$ cat config.mk
export PLATFORM = ihp-sg13g2
export DESIGN_NAME = stream_xor_decrypt_flat
export DESIGN_NICKNAME = d
export VERILOG_FILES = /design/src/rtl/stream_xor_decrypt_if.sv /design/src/rtl/stream_xor_decrypt.sv /design/src/flat_wrapper.sv
export SDC_FILE = /design/constraint.sdc
export NUM_CORES = 1
export LEC_CHECK = 0
export ABC_CLOCK_PERIOD_IN_PS = 1600
export BUFFER_PORTS_ARGS = -buffer_cell sg13g2_buf_4
export CAP_MARGIN = 20
export CORE_MARGIN = 24
export CORE_UTILIZATION = 45
export DETAILED_ROUTE_END_ITERATION = 10
export HOLD_SLACK_MARGIN = 0.06
export PLACE_DENSITY = 0.72
export SYNTH_ARGS = -nofsm -noshare
export SYNTH_HDL_FRONTEND = slang
export SYNTH_SLANG_ARGS = --single-unit
$ cat constraint.sdc
create_clock -name clk -period 1.6 [get_ports clk]
set_input_delay 0.08 -clock clk [delete_from_list [all_inputs] [get_ports clk]]
set_output_delay 0.08 -clock clk [all_outputs]
set_load 0.1 [all_outputs]
$ cat src/rtl/stream_xor_decrypt_if.sv
// Bundle of the control, keystream, ciphertext and plaintext signals of
// stream_xor_decrypt. The slave modport is the decryptor's view; master is
// the view of whatever surrounds it (keystream core, source and sink).
// Handshake rule for the ks, ct and pt channels: a transfer happens on a
// rising clk edge where valid && ready are both high; a source holding valid
// keeps its payload stable until that edge.
interface stream_xor_decrypt_if #(
    parameter int DATA_SIZE   = 8,
    parameter int BLOCK_BYTES = 64,
    parameter int CTR_W       = 32
);
    logic                                     start;
    logic [CTR_W-1:0]                         init_counter;
    logic                                     ks_req;
    logic [CTR_W-1:0]                         ks_counter;
    logic                                     ks_valid;
    logic                                     ks_ready;
    logic [0:BLOCK_BYTES-1][DATA_SIZE-1:0]    ks_block;
    logic                                     ct_valid;
    logic                                     ct_ready;
    logic [DATA_SIZE-1:0]                     ct_data;
    logic                                     ct_last;
    logic                                     pt_valid;
    logic                                     pt_ready;
    logic [DATA_SIZE-1:0]                     pt_data;
    logic                                     pt_last;
    logic                                     busy;
    logic                                     ctr_overflow;
    logic [2:0]                               dbg_state;

    modport slave (
        input  start, init_counter, ks_valid, ks_block,
               ct_valid, ct_data, ct_last, pt_ready,
        output ks_req, ks_counter, ks_ready, ct_ready,
               pt_valid, pt_data, pt_last, busy, ctr_overflow, dbg_state
    );

    modport master (
        output start, init_counter, ks_valid, ks_block,
               ct_valid, ct_data, ct_last, pt_ready,
        input  ks_req, ks_counter, ks_ready, ct_ready,
               pt_valid, pt_data, pt_last, busy, ctr_overflow, dbg_state
    );
endinterface

$ cat src/rtl/stream_xor_decrypt.sv
// Byte-serial ChaCha20 decrypt stage: buffers one 64-byte keystream block,
// XORs incoming ciphertext bytes against it and presents plaintext through a
// single-entry output register. The block counter advances and a new block
// is requested each time the buffered block is used up mid-message.
// Optional feature: define STREAM_XOR_CTR_GUARD_EN to stop the message with a
// sticky ctr_overflow flag instead of letting the block counter wrap.
// dbg_state exposes the FSM state (IDLE=0 REQ=1 WAIT_KS=2 STREAM=3 DRAIN=4).
module stream_xor_decrypt #(
    parameter int DATA_SIZE   = 8,
    parameter int BLOCK_BYTES = 64,
    parameter int CTR_W       = 32
) (
    input  logic                  clk,
    input  logic                  rst,
    stream_xor_decrypt_if.slave   bus
);
    localparam int IDX_W = $clog2(BLOCK_BYTES);
    localparam logic [IDX_W-1:0] LAST_IDX = IDX_W'(BLOCK_BYTES - 1);

    typedef enum logic [2:0] {
        IDLE    = 3'd0,
        REQ     = 3'd1,
        WAIT_KS = 3'd2,
        STREAM  = 3'd3,
        DRAIN   = 3'd4
    } state_t;

    state_t                                state;
    state_t                                state_nxt;
    logic [CTR_W-1:0]                      ctr;
    logic [IDX_W-1:0]                      idx;
    logic [0:BLOCK_BYTES-1][DATA_SIZE-1:0] ks_buf;
    logic [DATA_SIZE-1:0]                  pt_data_r;
    logic                                  pt_last_r;
    logic                                  pt_valid_r;
    logic                                  ct_rdy;
    logic                                  ct_fire;
    logic                                  pt_fire;
    logic                                  ks_fire;
    logic                                  start_fire;
    logic                                  blk_end;
    logic                                  ovf_hit;

    // Handshake qualifiers; the output register accepts a byte when empty or draining.
    always_comb begin
        ct_rdy     = (state == STREAM) && (!pt_valid_r || bus.pt_ready);
        ct_fire    = bus.ct_valid && ct_rdy;
        pt_fire    = pt_valid_r && bus.pt_ready;
        ks_fire    = (state == WAIT_KS) && bus.ks_valid;
        start_fire = (state == IDLE) && bus.start;
        blk_end    = ct_fire && !bus.ct_last && (idx == LAST_IDX);
    end

`ifdef STREAM_XOR_CTR_GUARD_EN
    // Block boundary reached while the counter is at its maximum value.
    assign ovf_hit = blk_end && (ctr == {CTR_W{1'b1}});
`else
    assign ovf_hit = 1'b0;
`endif

    // Next-state decode.
    always_comb begin
        state_nxt = state;
        case (state)
            IDLE:    if (bus.start) state_nxt = REQ;
            REQ:     state_nxt = WAIT_KS;
            WAIT_KS: if (bus.ks_valid) state_nxt = STREAM;
            STREAM: begin
                if (ct_fire) begin
                    if (bus.ct_last)           state_nxt = DRAIN;
                    else if (idx == LAST_IDX)  state_nxt = ovf_hit ? DRAIN : REQ;
                end
            end
            DRAIN:   if (pt_fire) state_nxt = IDLE;
            default: state_nxt = IDLE;
        endcase
    end

    // State, block counter and keystream byte index.
    always_ff @(posedge clk or posedge rst) begin
        if (rst) begin
            state <= IDLE;
            ctr   <= '0;
            idx   <= '0;
        end else begin
            state <= state_nxt;
            if (start_fire)   ctr <= bus.init_counter;
            else if (blk_end) ctr <= ctr + CTR_W'(1);
            if (ks_fire)      idx <= '0;
            else if (ct_fire) idx <= idx + IDX_W'(1);
        end
    end

    // Keystream buffer; overwritten only when the next block is accepted.
    always_ff @(posedge clk) begin
        if (ks_fire) ks_buf <= bus.ks_block;
    end

    // Single-entry plaintext register; a load in the same cycle as a drain keeps it full.
    always_ff @(posedge clk or posedge rst) begin
        if (rst) begin
            pt_valid_r <= 1'b0;
            pt_data_r  <= '0;
            pt_last_r  <= 1'b0;
        end else if (ct_fire) begin
            pt_valid_r <= 1'b1;
            pt_data_r  <= bus.ct_data ^ ks_buf[idx];
            pt_last_r  <= bus.ct_last;
        end else if (pt_fire) begin
            pt_valid_r <= 1'b0;
        end
    end

`ifdef STREAM_XOR_CTR_GUARD_EN
    logic ovf_r;

    // Sticky wrap flag, cleared by the next accepted start.
    always_ff @(posedge clk or posedge rst) begin
        if (rst)             ovf_r <= 1'b0;
        else if (start_fire) ovf_r <= 1'b0;
        else if (ovf_hit)    ovf_r <= 1'b1;
    end

    assign bus.ctr_overflow = ovf_r;
`else
    assign bus.ctr_overflow = 1'b0;
`endif

    assign bus.ks_req     = (state == REQ);
    assign bus.ks_ready   = (state == WAIT_KS);
    assign bus.ks_counter = ctr;
    assign bus.ct_ready   = ct_rdy;
    assign bus.pt_valid   = pt_valid_r;
    assign bus.pt_data    = pt_data_r;
    assign bus.pt_last    = pt_last_r;
    assign bus.busy       = (state != IDLE);
    assign bus.dbg_state  = state;
endmodule

$ cat src/flat_wrapper.sv
// flat-port wrapper written by rule: the top's interface ports become plain ports
module stream_xor_decrypt_flat 
#(
    parameter int DATA_SIZE   = 8,
    parameter int BLOCK_BYTES = 64,
    parameter int CTR_W       = 32
)
  (clk, rst, bus_start, bus_init_counter, bus_ks_valid, bus_ks_block, bus_ct_valid, bus_ct_data, bus_ct_last, bus_pt_ready, bus_ks_req, bus_ks_counter, bus_ks_ready, bus_ct_ready, bus_pt_valid, bus_pt_data, bus_pt_last, bus_busy, bus_ctr_overflow, bus_dbg_state);
  stream_xor_decrypt_if #(.DATA_SIZE(DATA_SIZE), .BLOCK_BYTES(BLOCK_BYTES), .CTR_W(CTR_W)) bus_i ();
  input  logic clk;
  input  logic rst;
  input wire logic [$bits(bus_i.start)-1:0] bus_start;
  input wire logic [$bits(bus_i.init_counter)-1:0] bus_init_counter;
  input wire logic [$bits(bus_i.ks_valid)-1:0] bus_ks_valid;
  input wire logic [$bits(bus_i.ks_block)-1:0] bus_ks_block;
  input wire logic [$bits(bus_i.ct_valid)-1:0] bus_ct_valid;
  input wire logic [$bits(bus_i.ct_data)-1:0] bus_ct_data;
  input wire logic [$bits(bus_i.ct_last)-1:0] bus_ct_last;
  input wire logic [$bits(bus_i.pt_ready)-1:0] bus_pt_ready;
  output wire logic [$bits(bus_i.ks_req)-1:0] bus_ks_req;
  output wire logic [$bits(bus_i.ks_counter)-1:0] bus_ks_counter;
  output wire logic [$bits(bus_i.ks_ready)-1:0] bus_ks_ready;
  output wire logic [$bits(bus_i.ct_ready)-1:0] bus_ct_ready;
  output wire logic [$bits(bus_i.pt_valid)-1:0] bus_pt_valid;
  output wire logic [$bits(bus_i.pt_data)-1:0] bus_pt_data;
  output wire logic [$bits(bus_i.pt_last)-1:0] bus_pt_last;
  output wire logic [$bits(bus_i.busy)-1:0] bus_busy;
  output wire logic [$bits(bus_i.ctr_overflow)-1:0] bus_ctr_overflow;
  output wire logic [$bits(bus_i.dbg_state)-1:0] bus_dbg_state;
  assign bus_i.start = bus_start;
  assign bus_i.init_counter = bus_init_counter;
  assign bus_i.ks_valid = bus_ks_valid;
  assign bus_i.ks_block = bus_ks_block;
  assign bus_i.ct_valid = bus_ct_valid;
  assign bus_i.ct_data = bus_ct_data;
  assign bus_i.ct_last = bus_ct_last;
  assign bus_i.pt_ready = bus_pt_ready;
  assign bus_ks_req = bus_i.ks_req;
  assign bus_ks_counter = bus_i.ks_counter;
  assign bus_ks_ready = bus_i.ks_ready;
  assign bus_ct_ready = bus_i.ct_ready;
  assign bus_pt_valid = bus_i.pt_valid;
  assign bus_pt_data = bus_i.pt_data;
  assign bus_pt_last = bus_i.pt_last;
  assign bus_busy = bus_i.busy;
  assign bus_ctr_overflow = bus_i.ctr_overflow;
  assign bus_dbg_state = bus_i.dbg_state;
  stream_xor_decrypt #(.DATA_SIZE(DATA_SIZE), .BLOCK_BYTES(BLOCK_BYTES), .CTR_W(CTR_W)) u_core (.clk(clk), .rst(rst), .bus(bus_i));
endmodule
Yosys cells after proc, flatten, opt, wreduce, memory -nomap -nowiden
Index checks and enable logic that the tools add are counted.
W data, S select, Z words.
Word-level totals
  bits in registers: 563
  bits of input ports: 559
  output and inout bits: 50
  logic and storage cells: 117
Cells by class
  add/subtract/negate cells: 2
  magnitude comparators: 1
  equal/unequal tests: 10
  mux-type cells: 16
  bitwise operators: 2
  reductions and logical operators: 16
Operators by type and width (number)
  $mux W32: 2
  $bmux W8 S6: 1
  $add A32 B1 Y32 const B: 1
  $mux W3: 6
  $mux W8: 2
  $pmux W3 S5: 1
  $mux W6: 2
  $xor A8 B8 Y8: 1
  $ge A7 B7 Y1 const B: 1
  $logic_and A1 B1 Y1: 7
  $not A6 Y7: 1
  $add A6 B1 Y6 const B: 1
  $eq A3 B2 Y1 const B: 2
  $eq A6 B6 Y1 const B: 1
  $reduce_bool A2 Y1: 3
  $reduce_and A5 Y1: 1
  $ne A2 B1 Y1 const B: 2
  $ne A2 B2 Y1 const B: 2
  $eq A3 B1 Y1 const B: 1
  $eq A3 B3 Y1 const B: 1
  $logic_not A3 Y1: 1
  $ne A3 B3 Y1 const B: 1
  $reduce_bool A3 Y1: 1
  $logic_not A1 Y1: 2
  other kinds (2): 3

Depth between registers and ports, before layout
Gate-level depths: netlist (run 1).
  depth in word-level cells: 8
  gate-level depth with buffers: 11
  depth with buffers taken out: 7

Worst setup path after synthesis (run 1)
OpenSTA, ideal clock, no wires.
  kind: flip-flop to flip-flop
  from: register u_core.state[0], in the netlist u_core.bus.dbg_state[0]
  to: register u_core.pt_data_r[1], in the netlist u_core.bus.pt_data[1]
  library setup time: 0.120 ns
  arrival: 2.027 ns
  data required time: 1.480 ns
  setup slack: -0.547 ns
  stages on the path, launching flop included: 11
  path buffers: 3
  cells stage by stage: dfrbpq_1 buf_4 nand3b_1 buf_4 nor2_1 nand2_1 buf_1 nor2_1 nand3_1 mux2_1 nand3_1
On the way
  longest elaborated chain between the ends: 3
Ends and longest elaborated chain
  start: declaration: RTL line stream_xor_decrypt.sv:28  | state_t state;
  start signal: assignment: RTL line stream_xor_decrypt.sv:86  | state <= state_nxt;
  $eq A3 B2 Y1: RTL line stream_xor_decrypt.sv:46  | ct_rdy = (state == STREAM) && (!pt_valid_r || bus.pt_ready);
  $logic_and A1 B1 Y1: RTL line stream_xor_decrypt.sv:46
  via bus_ct_ready: RTL line flat_wrapper.sv:23  | output wire logic [$bits(bus_i.ct_ready)-1:0] bus_ct_ready;
  $logic_and A1 B1 Y1: RTL line stream_xor_decrypt.sv:47  | ct_fire = bus.ct_valid && ct_rdy;
  end signal: assignment: RTL line stream_xor_decrypt.sv:107  | pt_data_r <= bus.ct_data ^ ks_buf[idx];
  end: declaration: RTL line stream_xor_decrypt.sv:33  | logic [DATA_SIZE-1:0] pt_data_r;
The timed path passes the listed nets, and every way through them passes these cells.
A chain may end at the register's enable or synchronous reset.

Final worst setup path (run 1)
  from: register u_core.ctr[2], in the netlist u_core.bus.ks_counter[2]
  to: register u_core.ctr[24], in the netlist u_core.bus.ks_counter[24]
On the way
  longest elaborated chain between the ends: 3
Ends and longest elaborated chain
  start: declaration: RTL line stream_xor_decrypt.sv:30  | logic [CTR_W-1:0] ctr;
  start signal: assignment: RTL line stream_xor_decrypt.sv:87  | if (start_fire) ctr <= bus.init_counter;
  start signal: assignment: RTL line stream_xor_decrypt.sv:88  | else if (blk_end) ctr <= ctr + CTR_W'(1);
  $add A32 B1 Y32: RTL line stream_xor_decrypt.sv:88
  $mux W32: RTL line stream_xor_decrypt.sv:88
  $mux W32: RTL line stream_xor_decrypt.sv:87
Every way passes these cells. The select of a mux whose other input is x is not followed.

==> key figures, run 1 <==
STA
  • Max-fanout violation count: 1
  • Final Max Tran Viols: 0
  • Final setup violation count: 34
  • Slew @ Worst Pin: 0.3323 ns
  • Layout Skew: 0.01069 ns
  • Final worst slack: -0.2208 ns
  • Fin crit share: 113.8%
  • Final hold vios: 0
  • RSZ-0062 raised after global routing: yes
  • Fmax: 549.2 MHz
  • Rel. slew slack: 86.75%
  • Setup TNS: -2.975 ns
  • Tmin final: 1.821 ns

Placed design
  • Dpl ws: -0.4758 ns
  • Routability congestion estimate from global placement: 0.6357
  • # port buffers: 607
  • HPWL Detailed: 108400 µm

Critical path
  • Crit path max fanout: 3
  • Crit Path Class: flop to flop
  • Worst setup EP type: flop
  • Crit start category: flop
  • WP data arrival: 2.01 ns
  • Critical Path RT: 1.78 ns

Logic synthesis
  • Synth top area cells: dfrbpq_1, mux2_1, mux4_1
  • Yosys top cell by area: dfrbpq_1
  • Ys flop type: dfrbpq_1
  • Cell variety after synth: 34
  • Top-area cell type share of the netlist area: 57.87%
  • Yosys warns: 1
  • Syn avg cell area: 25.54 µm²
  • Sequential-to-total area share from yosys stat: 57.87%
  • Synth Instances: 1866
  • Yosys reg bits: 563
  • Cell Area, Synth: 0.04766 mm²

Run
  • Number of max-cap violations: 0

Run status
  • Outcome: finished with violations
  • Failing checks: fanout limit, setup timing

Routing
  • Routed Metal2 length: 82220 µm
  • 1st-pass router iterations: 5
  • Via count: 22.07k
  • # DRC: 0
  • Per-cell routed wire length: 40.42 µm
  • Final ANT Viol Nets: 0
  • Final wirelength: 154000 µm
  • Metal4 wire len: 6718 µm
  • Vias/cell: 5.795
  • Metal3 routed WL: 64830 µm
  • Iter 0 DRT Violations: 1556

Clocking
  • CTS Root Cell: buf_16
  • Clock-pin transition on the worst setup and hold timing paths: 0.03 ns
  • Sinks on Clock Net: 563
  • H-Tree Level Count: 4
  • Total CTS buffers: 88
  • Clock Latency Late Sink: 0.34 ns
  • CTS Buffer Depth: 3
  • CTS tree: built

Floorplan
  • Core Footprint: 0.1046 mm²
  • DIE WIDTH: 373.5 µm
  • IO Count: 609
  • Total die area: 0.1395 mm²
  • N_taps: 0
  • Die Y: 373.5 µm
  • Initial core utilization: 45.58%
  • Cell Rows: 85

Finish
  • Fin util: 73.66%
  • Antenna diodes: 0
  • Area delta synth->final: 61.60%
  • Post-layout net count: 4360
  • Share of layout cells above drive strength 1: 24.73%
  • # fillers: 3811

Global routing
  • Initial antenna violation count: 1
  • Largest net degree at the start of global routing: 17
  • Tot GR Track Use: 14.01%
  • Gr ovfl total: 0
  • Vias in the first global route: 23.57k
  • First-pass GRT wire length: 211900 µm

Power and ir drop
  • P per Cell Area: 873.9 mW/mm²
  • Final Power: 0.06731 W
  • Max IR drop VDD: 16.45 mV
  • Leak: 2623 nW

Worst hold path
  • Hold Crit Class: input pin to flop
## sequential cells by signal, indices dropped and copies added (netlist names)
signal                 count
u_core.bus.ks_counter     32
u_core.ks_buf            512
u_core.bus.pt_valid        1
u_core.bus.pt_data         8
u_core.idx                 6
u_core.bus.pt_last         1
u_core.bus.dbg_state       3
## report_power, final
part           internal (W)  switching, W
logic                0.0126       0.00956
registers            0.0287       0.00295
clock network       0.00889       0.00454
## path summary, 6_finish.rpt
kind / end / slack, ns / startpoint / cells after the start
max reg2reg: u_core.bus.ks_counter[24] / -0.22 / u_core.bus.ks_counter[2] / 10
min: u_core.bus.pt_data[3] / 0.17 / bus_ct_valid / 4
max in group asynchronous: u_core.bus.ks_counter[2] / 1.03 / rst / 4
min reg2reg: u_core.bus.pt_data[0] / 0.29 / u_core.bus.pt_data[0] / 2
max: u_core.bus.ks_counter[24] / -0.22 / u_core.bus.ks_counter[2] / 10
min in group asynchronous: u_core.idx[1] / 0.20 / rst / 3
## worst max-delay path, cell delays in order (launching register included)
cell and delay, ns:
dfrbpq_2 0.19, nand4_1 0.11, buf_2 0.12, nor4_2 0.19, nand4_1 0.24, buf_2 0.14
buf_1 0.08, nor3_2 0.15, nand3_1 0.16, xor2_1 0.14, o21ai_1 0.15
## repair_timing
item                       in CTS  in global routing
pin swaps                      25                 46
resized for setup              49                 66
hold endpoints to repair      557                  0
setup endpoints to repair      45                162
setup buffers                   6                 26
hold buffers                  557                  0
## synth_stat cells, types with 4 or more instances
cell      number
a21o_1        14
a21oi_1       30
a221oi_1      16
a22oi_1       21
and2_1        16
and4_1         4
buf_1        106
buf_2         35
buf_4          6
dfrbpq_1     563
inv_1         23
mux2_1       555
mux4_1       108
nand2_1       69
nand2b_1      36
nand3_1       30
nand4_1       20
nor2_1        53
nor2b_1       13
nor3_1        12
o21ai_1       75
or2_1          4
or3_1          6
or4_1          4
xnor2_1       21
xor2_1        11
## kinds of logic (layout without fill, tap and decap cells)
logic type,count (synthesis),in the layout,share of synthesized area [%]
other,2,513,0.03045
and+or+nand+nor,277,277,5.154
DFF,563,563,57.87
buffers and inverters,173,1605,2.874
muxes,663,663,29.76
AOI/OAI and AO/OA,156,156,3.337
xor gates and xnor gates,32,32,0.9745
## final cells by class
type | count | area [µm²] | share of cell area, %
clock buffer | 98 | 4445 | 5.771
inverter | 23 | 125.2 | 0.1625
multi-input combinational | 1128 | 18850 | 24.48
sequential | 563 | 27610 | 35.85
tie | 513 | 3723 | 4.834
timing repair buffer | 1484 | 22270 | 28.91
## per-stage QoR
stage | hold WS, ns | area, µm² | instances
floorplan | 0.1756 | 52180 | 2377
global placement | 0.2436 | 62560 | 3123
detailed placement | 0.2441 | 62600 | 3128
CTS | 0.09537 | 76520 | 3789
global route | 0.1152 | 77020 | 3809
finish | 0.1651 | 77020 | 3809
## layer usage
layer,share of wire [%],GRT usage (%),vias to the layer above
Metal1,-,-,10780
Metal2,53,35.17,10530
Metal3,42,21.36,734
Metal4,4.4,0.9593,27
Metal5,0.13,0,-
## cell usage in the layout (no fill, tap or decap), types with 4 or more instances in the layout
cell           synthesis  final
inv_1                 23     23
nand2b_1              36     35
o21ai_1               75     75
mux4_1               108    108
nand2_1               69     59
a22oi_1               21     21
a21oi_1               30     23
buf_2                 35     70
buf_16                 0    115
a221oi_1              16     16
nor3_1                12     10
nand2_2                0     10
xnor2_1               21     21
tiehi                  1    512
nor2b_1               13     10
dlygate4sd3_1          0    557
a21o_1                14     14
nor2_2                 0      9
and2_1                16     14
or3_1                  6      6
dfrbpq_1             563    547
nand3_1               30     30
a21oi_2                0      7
nor2_1                53     44
buf_1                106    140
dfrbpq_2               0     16
or2_1                  4      4
buf_8                  3     65
or4_1                  4      4
mux2_1               555    555
buf_4                  6    635
xor2_1                11     11
nor4_2                 3      4
nand4_1               20     20
(Power assumes the default switching activity.)
==> inputs of run 2 (changes only) <==
--- a/config.mk
+++ b/config.mk
@@ -13,6 +13,7 @@
 export DETAILED_ROUTE_END_ITERATION = 10
 export HOLD_SLACK_MARGIN = 0.06
 export PLACE_DENSITY = 0.72
+export REMOVE_ABC_BUFFERS = 1
 export SYNTH_ARGS = -nofsm -noshare
 export SYNTH_HDL_FRONTEND = slang
 export SYNTH_SLANG_ARGS = --single-unit
==> run 2 against run 1 <==
  * The run still ends with fanout limit, setup timing unresolved
  * Combinational power down 7%
  * Via count decreased by 0.83%
  * Routed wire length shrank 5.3%
  * Critical path type unchanged
  * Largest power group unchanged
==> key figures, run 2 (same netlist as run 1, synthesis figures left out) <==
Run status
  • Outcome: finished with violations
  • Failing checks: fanout limit, setup timing

Critical path
  • Critical Path RT: 1.82 ns (+0.04 ns)
  • Crit start category: flop
  • R2R cell count: 8 (-2)
  • Crit Path Class: flop to flop
  • Critical R2R Launch: u_core.bus.ks_counter[0]
  • WP data arrival: 1.82 ns (-0.19 ns)
  • Reg2Reg Setup Slack: -0.0005 ns (+0.22 ns)
  • RR Endpoint: u_core.bus.ks_counter[31]
  • Worst setup EP type: flop
  • Crit path max fanout: 2 (-1)

Floorplan
  • Core Footprint: 0.1046 mm² (unchanged)
  • Initial core utilization: 45.58% (unchanged)
  • N_taps: 0 (unchanged)
  • IO Count: 609 (unchanged)
  • Cell Rows: 85 (unchanged)
  • Die Y: 373.5 µm (unchanged)
  • DIE WIDTH: 373.5 µm (unchanged)
  • Total die area: 0.1395 mm² (unchanged)

Worst hold path
  • Hold Path Sink: u_core.bus.dbg_state[0]
  • Hold Path Depth: 5 (+1)
  • Hold Startpoint: bus_start
  • Hold Crit Class: input pin to flop

Clocking
  • Clock-pin transition on the worst setup and hold timing paths: 0.03 ns (about the same)
  • Sinks on Clock Net: 563 (unchanged)
  • Total CTS buffers: 88 (unchanged)
  • CTS Buffer Depth: 3 (unchanged)
  • CTS Root Cell: buf_16
  • Clock Latency Late Sink: 0.34 ns (about the same)
  • H-Tree Level Count: 4 (unchanged)
  • CTS tree: built

Routing
  • Vias/cell: 5.795 (about the same)
  • Final ANT Viol Nets: 0 (unchanged)
  • Per-cell routed wire length: 38.61 µm (-4.5%)
  • # DRC: 0 (unchanged)
  • Final wirelength: 145800 µm (-5.3%)
  • 1st-pass router iterations: 5 (unchanged)
  • Iter 0 DRT Violations: 1478 (-5.0%)
  • Via count: 21.89k (-0.83%)

Finish
  • Post-layout net count: 4328 (-0.73%)
  • Commonest non-fill, non-tap cells in the layout: buf_4, dfrbpq_1, dlygate4sd3_1
  • Max reg flops: 512 (unchanged)
  • Fin area: 0.07604 mm² (-1.3%)
  • Commonest non-fill, non-tap cell in the layout: buf_4
  • Area delta synth->final: 59.53%
  • Most flops, register: u_core.ks_buf
  • Share of layout cells above drive strength 1: 23.17% (-1.6 points)
  • Antenna diodes: 0 (unchanged)

STA
  • Tmin final: 1.601 ns (-0.2203 ns)
  • Layout Skew: 0.007407 ns (-0.003280 ns)
  • Fmax: 624.8 MHz (+14%)
  • Fin crit share: 100.0% (-14 points)
  • Setup TNS: -0.0005429 ns (+2.975 ns)
  • Final worst slack: -0.0005429 ns (+0.2203 ns)
  • Slew @ Worst Pin: 0.3242 ns (-0.008008 ns)
  • Rel. slew slack: 87.07% (+0.32 points)
  • Max-fanout violation count: 1 (unchanged)
  • RSZ-0062 raised after global routing: yes
  • Final Max Tran Viols: 0 (unchanged)
  • Final hold vios: 0 (unchanged)
  • Final setup violation count: 1 (-97%)

Placed design
  • Dpl ws: -0.1118 ns (+0.3640 ns)
  • HPWL Detailed: 101900 µm (-6.0%)
  • # port buffers: 607 (unchanged)
  • Post-DP Area: 0.06200 mm² (-0.94%)
  • Routability congestion estimate from global placement: 0.6202 (-2.4%)

Power and ir drop
  • Max IR drop VDD: 15.46 mV (-6.0%)
  • Leak: 2654 nW (+1.2%)
  • Final Power: 0.06567 W (-2.4%)
  • P per Cell Area: 863.7 mW/mm² (-1.2%)

Run
  • Number of max-cap violations: 0 (unchanged)

Global routing
  • First-pass GRT wire length: 204100 µm (-3.7%)
  • Tot GR Track Use: 13.33% (-0.67 points)
  • Gr ovfl total: 0 (unchanged)
  • Initial antenna violation count: 0 (-1)
  • Largest net degree at the start of global routing: 17 (unchanged)
  • Vias in the first global route: 23.42k (-0.60%)
[run 2: changes by cell type in the layout (fill, tap and decap cells not counted), moves of 2 or more]
cell,before,now
a21oi_1,23,27
buf_2,70,68
buf_8,65,46
dfrbpq_1,547,560
a21oi_2,7,3
buf_4,635,632
dfrbpq_2,16,3
nand2_2,10,1
nor2_1,44,51
nand2_1,59,68
nor2_2,9,2
buf_16,115,107
[run 2: what timing repair did]
item,in CTS,in global routing
hold endpoints to repair,560,0
pin swaps,1,33
resized for setup,12,46
hold buffers,557,0
setup endpoints to repair,86,116
setup buffers,0,14
[run 2: routing by layer]
| metal | routed length (µm) | vias to the layer above | global-route usage (%) |
|---|---|---|---|
| Metal5 | 289 | - | 0.03190 |
| Metal4 | 6847 | 25 | 1.090 |
| Metal3 | 60010 | 704 | 19.83 |
| Metal2 | 78680 | 10460 | 33.88 |
| Metal1 | - | 10700 | - |
[run 2: how the worst max path moves through the flow]
stage | start | end | slack [ns] | depth (start not counted)
final | u_core.bus.ks_counter[0] | u_core.bus.ks_counter[31] | -0.0005 | 8
after global routing | u_core.bus.ks_counter[0] | u_core.bus.ks_counter[31] | -0.08 | 8
after CTS | u_core.idx[0] | u_core.bus.pt_data[5] | 0.004 | 10
after detailed placement | u_core.bus.dbg_state[2] | u_core.ks_buf[84] | -0.11 | 9
after global placement | u_core.idx[0] | u_core.bus.pt_data[7] | -0.08 | 8
after floorplan | u_core.bus.dbg_state[1] | u_core.ks_buf[0] | -8.09 | 4
[run 2: area by class of cell]
| type | count | area, µm² |
|---|---|---|
| fill | 3872 | 28530 |
| sequential | 563 | 27590 |
| timing repair buffer | 1452 | 21400 |
| multi-input combinational | 1128 | 18760 |
| clock buffer | 98 | 4445 |
| tie | 513 | 3723 |
| inverter | 23 | 127.0 |
[run 2: metrics by stage]
stage          utilization (%)  hold WS, ns  cells
3_5_place_dp             59.30       0.2450   3109
6_report                 72.72       0.1448   3777
3_3_place_gp             59.27       0.2424   3105
5_1_grt                  72.72       0.1072   3777
2_1_floorplan                -       0.1756   2227
4_1_cts                  72.29      0.07713   3764
[run 2: worst max-delay path: stages, from the launching register on]
cell      delay [ns]
dfrbpq_1        0.18
nand4_1         0.17
nor4_2          0.23
nand4_1         0.20
nor4_2          0.15
buf_1           0.11
nand4_1         0.17
xnor2_1         0.14
mux2_1          0.13
[run 2: power by group]
| group | internal, W | total (W) | switching [W] |
|---|---|---|---|
| Sequential | 0.0287 | 0.0316 | 0.00284 |
| Combinational | 0.0121 | 0.0207 | 0.00864 |
| Clock | 0.00889 | 0.0134 | 0.00449 |
| Total | 0.0497 | 0.0657 | 0.0160 |
==> inputs of run 3 (changes only) <==
--- a/config.mk
+++ b/config.mk
@@ -9,10 +9,11 @@
 export BUFFER_PORTS_ARGS = -buffer_cell sg13g2_buf_4
 export CAP_MARGIN = 20
 export CORE_MARGIN = 24
-export CORE_UTILIZATION = 45
+export CORE_UTILIZATION = 50
+export CTS_BUF_LIST = sg13g2_buf_4
 export DETAILED_ROUTE_END_ITERATION = 10
 export HOLD_SLACK_MARGIN = 0.06
-export PLACE_DENSITY = 0.72
+export PLACE_DENSITY = 0.79
 export REMOVE_ABC_BUFFERS = 1
 export SYNTH_ARGS = -nofsm -noshare
 export SYNTH_HDL_FRONTEND = slang
==> run 3 against run 2 <==
  * The flow still finishes with violations (fanout limit, setup timing)
  * Clock skew grew 0.024 ns
  * Critical path depth is the same
  * Final area grew 7.7%
  * Via count up 32%
  * Combinational power up 17%
  * Critical path type unchanged
  * Critical endpoint is now u_core.bus.ks_counter[28]
  * Core utilization increased by 14 points
  * Cell count grew 15%
  * Largest power group unchanged
==> key figures, run 3 (same netlist as run 1, synthesis figures left out) <==
Critical path
  • Crit Path Class: flop to flop
  • Worst path cell trace: nand4_1 -> nor4_2 -> nand4_1 -> nor4_2 -> buf_2 -> nand4_1 -> xor2_1 -> o21ai_1
  • Buf/Inv on CP: 1 (unchanged)
  • Critical path depth: 8 (unchanged)
  • Crit path max fanout: 6 (+4)
  • R2R cell count: 8 (unchanged)
  • Family with the most delay on the worst path: simple AND/OR/NAND/NOR gates
  • Most used cell, CP: nand4_1
  • Crit-path max cell delay: 0.26 ns (+0.03 ns)
  • Crit start category: flop
  • Worst setup EP type: flop
  • Highest-delay cell along the critical path: nand4_1
  • Critical Path RT: 1.99 ns (+0.17 ns)
  • WP data arrival: 2.37 ns (+0.55 ns)

Clocking
  • Total CTS buffers: 118 (+34%)
  • CTS Root Cell: buf_4
  • CTS Buffer Depth: 3 (unchanged)
  • H-Tree Level Count: 4 (unchanged)
  • Clock-pin transition on the worst setup and hold timing paths: 0.07 ns (+0.04 ns)
  • CTS tree: built
  • Sinks on Clock Net: 563 (unchanged)
  • Clock Latency Late Sink: 0.57 ns (+0.23 ns)

STA
  • Tmin final: 1.980 ns (+0.3796 ns)
  • Max-fanout violation count: 1 (unchanged)
  • Setup TNS: -5.560 ns (-5.559 ns)
  • Final Max Tran Viols: 0 (unchanged)
  • Fin crit share: 123.8% (+24 points)
  • Slew @ Worst Pin: 0.4506 ns (+0.1264 ns)
  • RSZ-0062 raised after global routing: yes
  • Final setup violation count: 40 (+39)
  • Final worst slack: -0.3802 ns (-0.3796 ns)
  • Rel. slew slack: 82.03% (-5.0 points)
  • Layout Skew: 0.03189 ns (+0.02448 ns)
  • Final hold vios: 0 (unchanged)
  • Fmax: 505.0 MHz (-19%)

Finish
  • Share of layout cells above drive strength 1: 22.94% (-0.23 points)
  • Area delta synth->final: 71.84%
  • Fin util: 86.67% (+14 points)
  • Fin area: 0.08190 mm² (+7.7%)
  • # fillers: 2005 (-48%)
  • Commonest non-fill, non-tap cells in the layout: dlygate4sd3_1, buf_4, mux2_1, dfrbpq_1, tiehi
  • Finished Layout Cells: 4339 (+15%)
  • Post-layout net count: 4816 (+11%)
  • Commonest non-fill, non-tap cell in the layout: dlygate4sd3_1
  • Most flops, register: u_core.ks_buf
  • Max reg flops: 512 (unchanged)

Routing
  • # DRC: 0 (unchanged)
  • Iter 0 DRT Violations: 3217 (+120%)
  • Vias/cell: 6.641 (+15%)
  • 1st-pass router iterations: 7 (+2)
  • Final wirelength: 205900 µm (+41%)
  • Via count: 28.82k (+32%)
  • Final ANT Viol Nets: 0 (unchanged)
  • Per-cell routed wire length: 47.46 µm (+23%)

Floorplan
  • N_taps: 0 (unchanged)
  • Die Y: 356.7 µm (-4.5%)
  • IO Count: 609 (unchanged)
  • Cell Rows: 81 (-4.7%)
  • Initial core utilization: 50.44% (+4.9 points)
  • Core Footprint: 0.09450 mm² (-9.6%)
  • DIE WIDTH: 356.7 µm (-4.5%)
  • Total die area: 0.1273 mm² (-8.7%)

Global routing
  • Largest net degree at the start of global routing: 17 (unchanged)
  • First-pass GRT wire length: 225400 µm (+10%)
  • Gr ovfl total: 0 (unchanged)
  • Initial antenna violation count: 2 (+2)
  • Vias in the first global route: 25.14k (+7.3%)
  • Tot GR Track Use: 16.14% (+2.8 points)

Placed design
  • Routability congestion estimate from global placement: 0.6401 (+3.2%)
  • Dpl ws: -0.1340 ns (-0.02221 ns)
  • # port buffers: 607 (unchanged)
  • Post-DP Area: 0.06279 mm² (+1.3%)
  • HPWL Detailed: 103200 µm (+1.3%)
  • Placed instance count: 3141 (+1.0%)

Power and ir drop
  • Internal: 0.04519 W (-9.1%)
  • Sequential power share: 50.4% (+2.3 points)
  • Sw frac: 29.62% (+5.3 points)
  • P per Cell Area: 783.9 mW/mm² (-9.2%)
  • Max IR drop VDD: 12.78 mV (-17%)
  • Clock group share of total power: 11.7% (-8.7 points)
  • Comb power frac: 37.8% (+6.2 points)
  • Switching Power: 0.01902 W (+19%)
  • Leak: 1898 nW (-29%)

Worst hold path
  • Hold Path Depth: 3 (-2)
  • Hold Crit Class: input pin to flop

Run status
  • Failing checks: fanout limit, setup timing
  • Outcome: finished with violations

Run
  • Number of max-cap violations: 0 (unchanged)
## run 3: power groups by stage
| stage | clock [W] | sequential, W | combinational, W |
|---|---|---|---|
| 2_1_floorplan | 0 | 0.0273 | 0.0105 |
| 3_3_place_gp | 0 | 0.0313 | 0.0193 |
| 3_5_place_dp | 0 | 0.0315 | 0.0197 |
| 4_1_cts | 0.00674 | 0.0313 | 0.0213 |
| 5_1_grt | 0.00787 | 0.0326 | 0.0249 |
| 6_report | 0.00753 | 0.0324 | 0.0243 |
## run 3: layer usage
metal,global-route usage (%),routed length (µm),vias up
Metal5,0.1901,1289,-
Metal4,1.100,20470,116
Metal3,26.45,87090,2375
Metal2,38.01,97090,14560
Metal1,-,-,11760
## run 3: tightest hold or removal path, cell delays in order
cell and delay (ns):
dlygate4sd3_1 0.37, buf_4 0.08, mux2_1 0.12
## run 3: cell type report
type,count,area (µm²),area share (%)
clock buffer,129,1872,2.286
tie,513,3723,4.546
inverter,23,128.8,0.1573
clock inverter,72,457.2,0.5583
timing repair buffer,1910,29300,35.77
sequential,563,27600,33.69
antenna,1,5.443,0.006646
multi-input combinational,1128,18820,22.98
## run 3: stage by stage
| step | hold WS (ns) | total power (W) |
|---|---|---|
| finish | 0.1194 | 0.06420 |
| global route | 0.02483 | 0.06544 |
| CTS | 0.06021 | 0.05931 |
| detailed placement | 0.2442 | 0.05120 |
| global placement | 0.2424 | 0.05053 |
| floorplan | 0.1756 | 0.03782 |
## run 3: worst paths after layout
check / start / to / slack [ns]
worst max-delay path: u_core.bus.ks_counter[0] / u_core.bus.ks_counter[28] / -0.38
worst min-delay path: bus_ks_block[191] / u_core.ks_buf[191] / 0.12
worst max register to register: u_core.bus.ks_counter[0] / u_core.bus.ks_counter[28] / -0.38
worst min register to register: u_core.bus.pt_data[5] / u_core.bus.pt_data[5] / 0.30
max in group asynchronous: rst / u_core.bus.ks_counter[1] / 0.70
min in group asynchronous: rst / u_core.bus.ks_counter[28] / 0.28
## run 3: timing repair
item                                   4_1_cts  5_1_grt
endpoints found under the hold margin      573      368
pin swaps                                   16       55
setup endpoints to repair                   63       65
setup buffers                                9       26
resized for setup                           40       81
hold buffers                               596      368
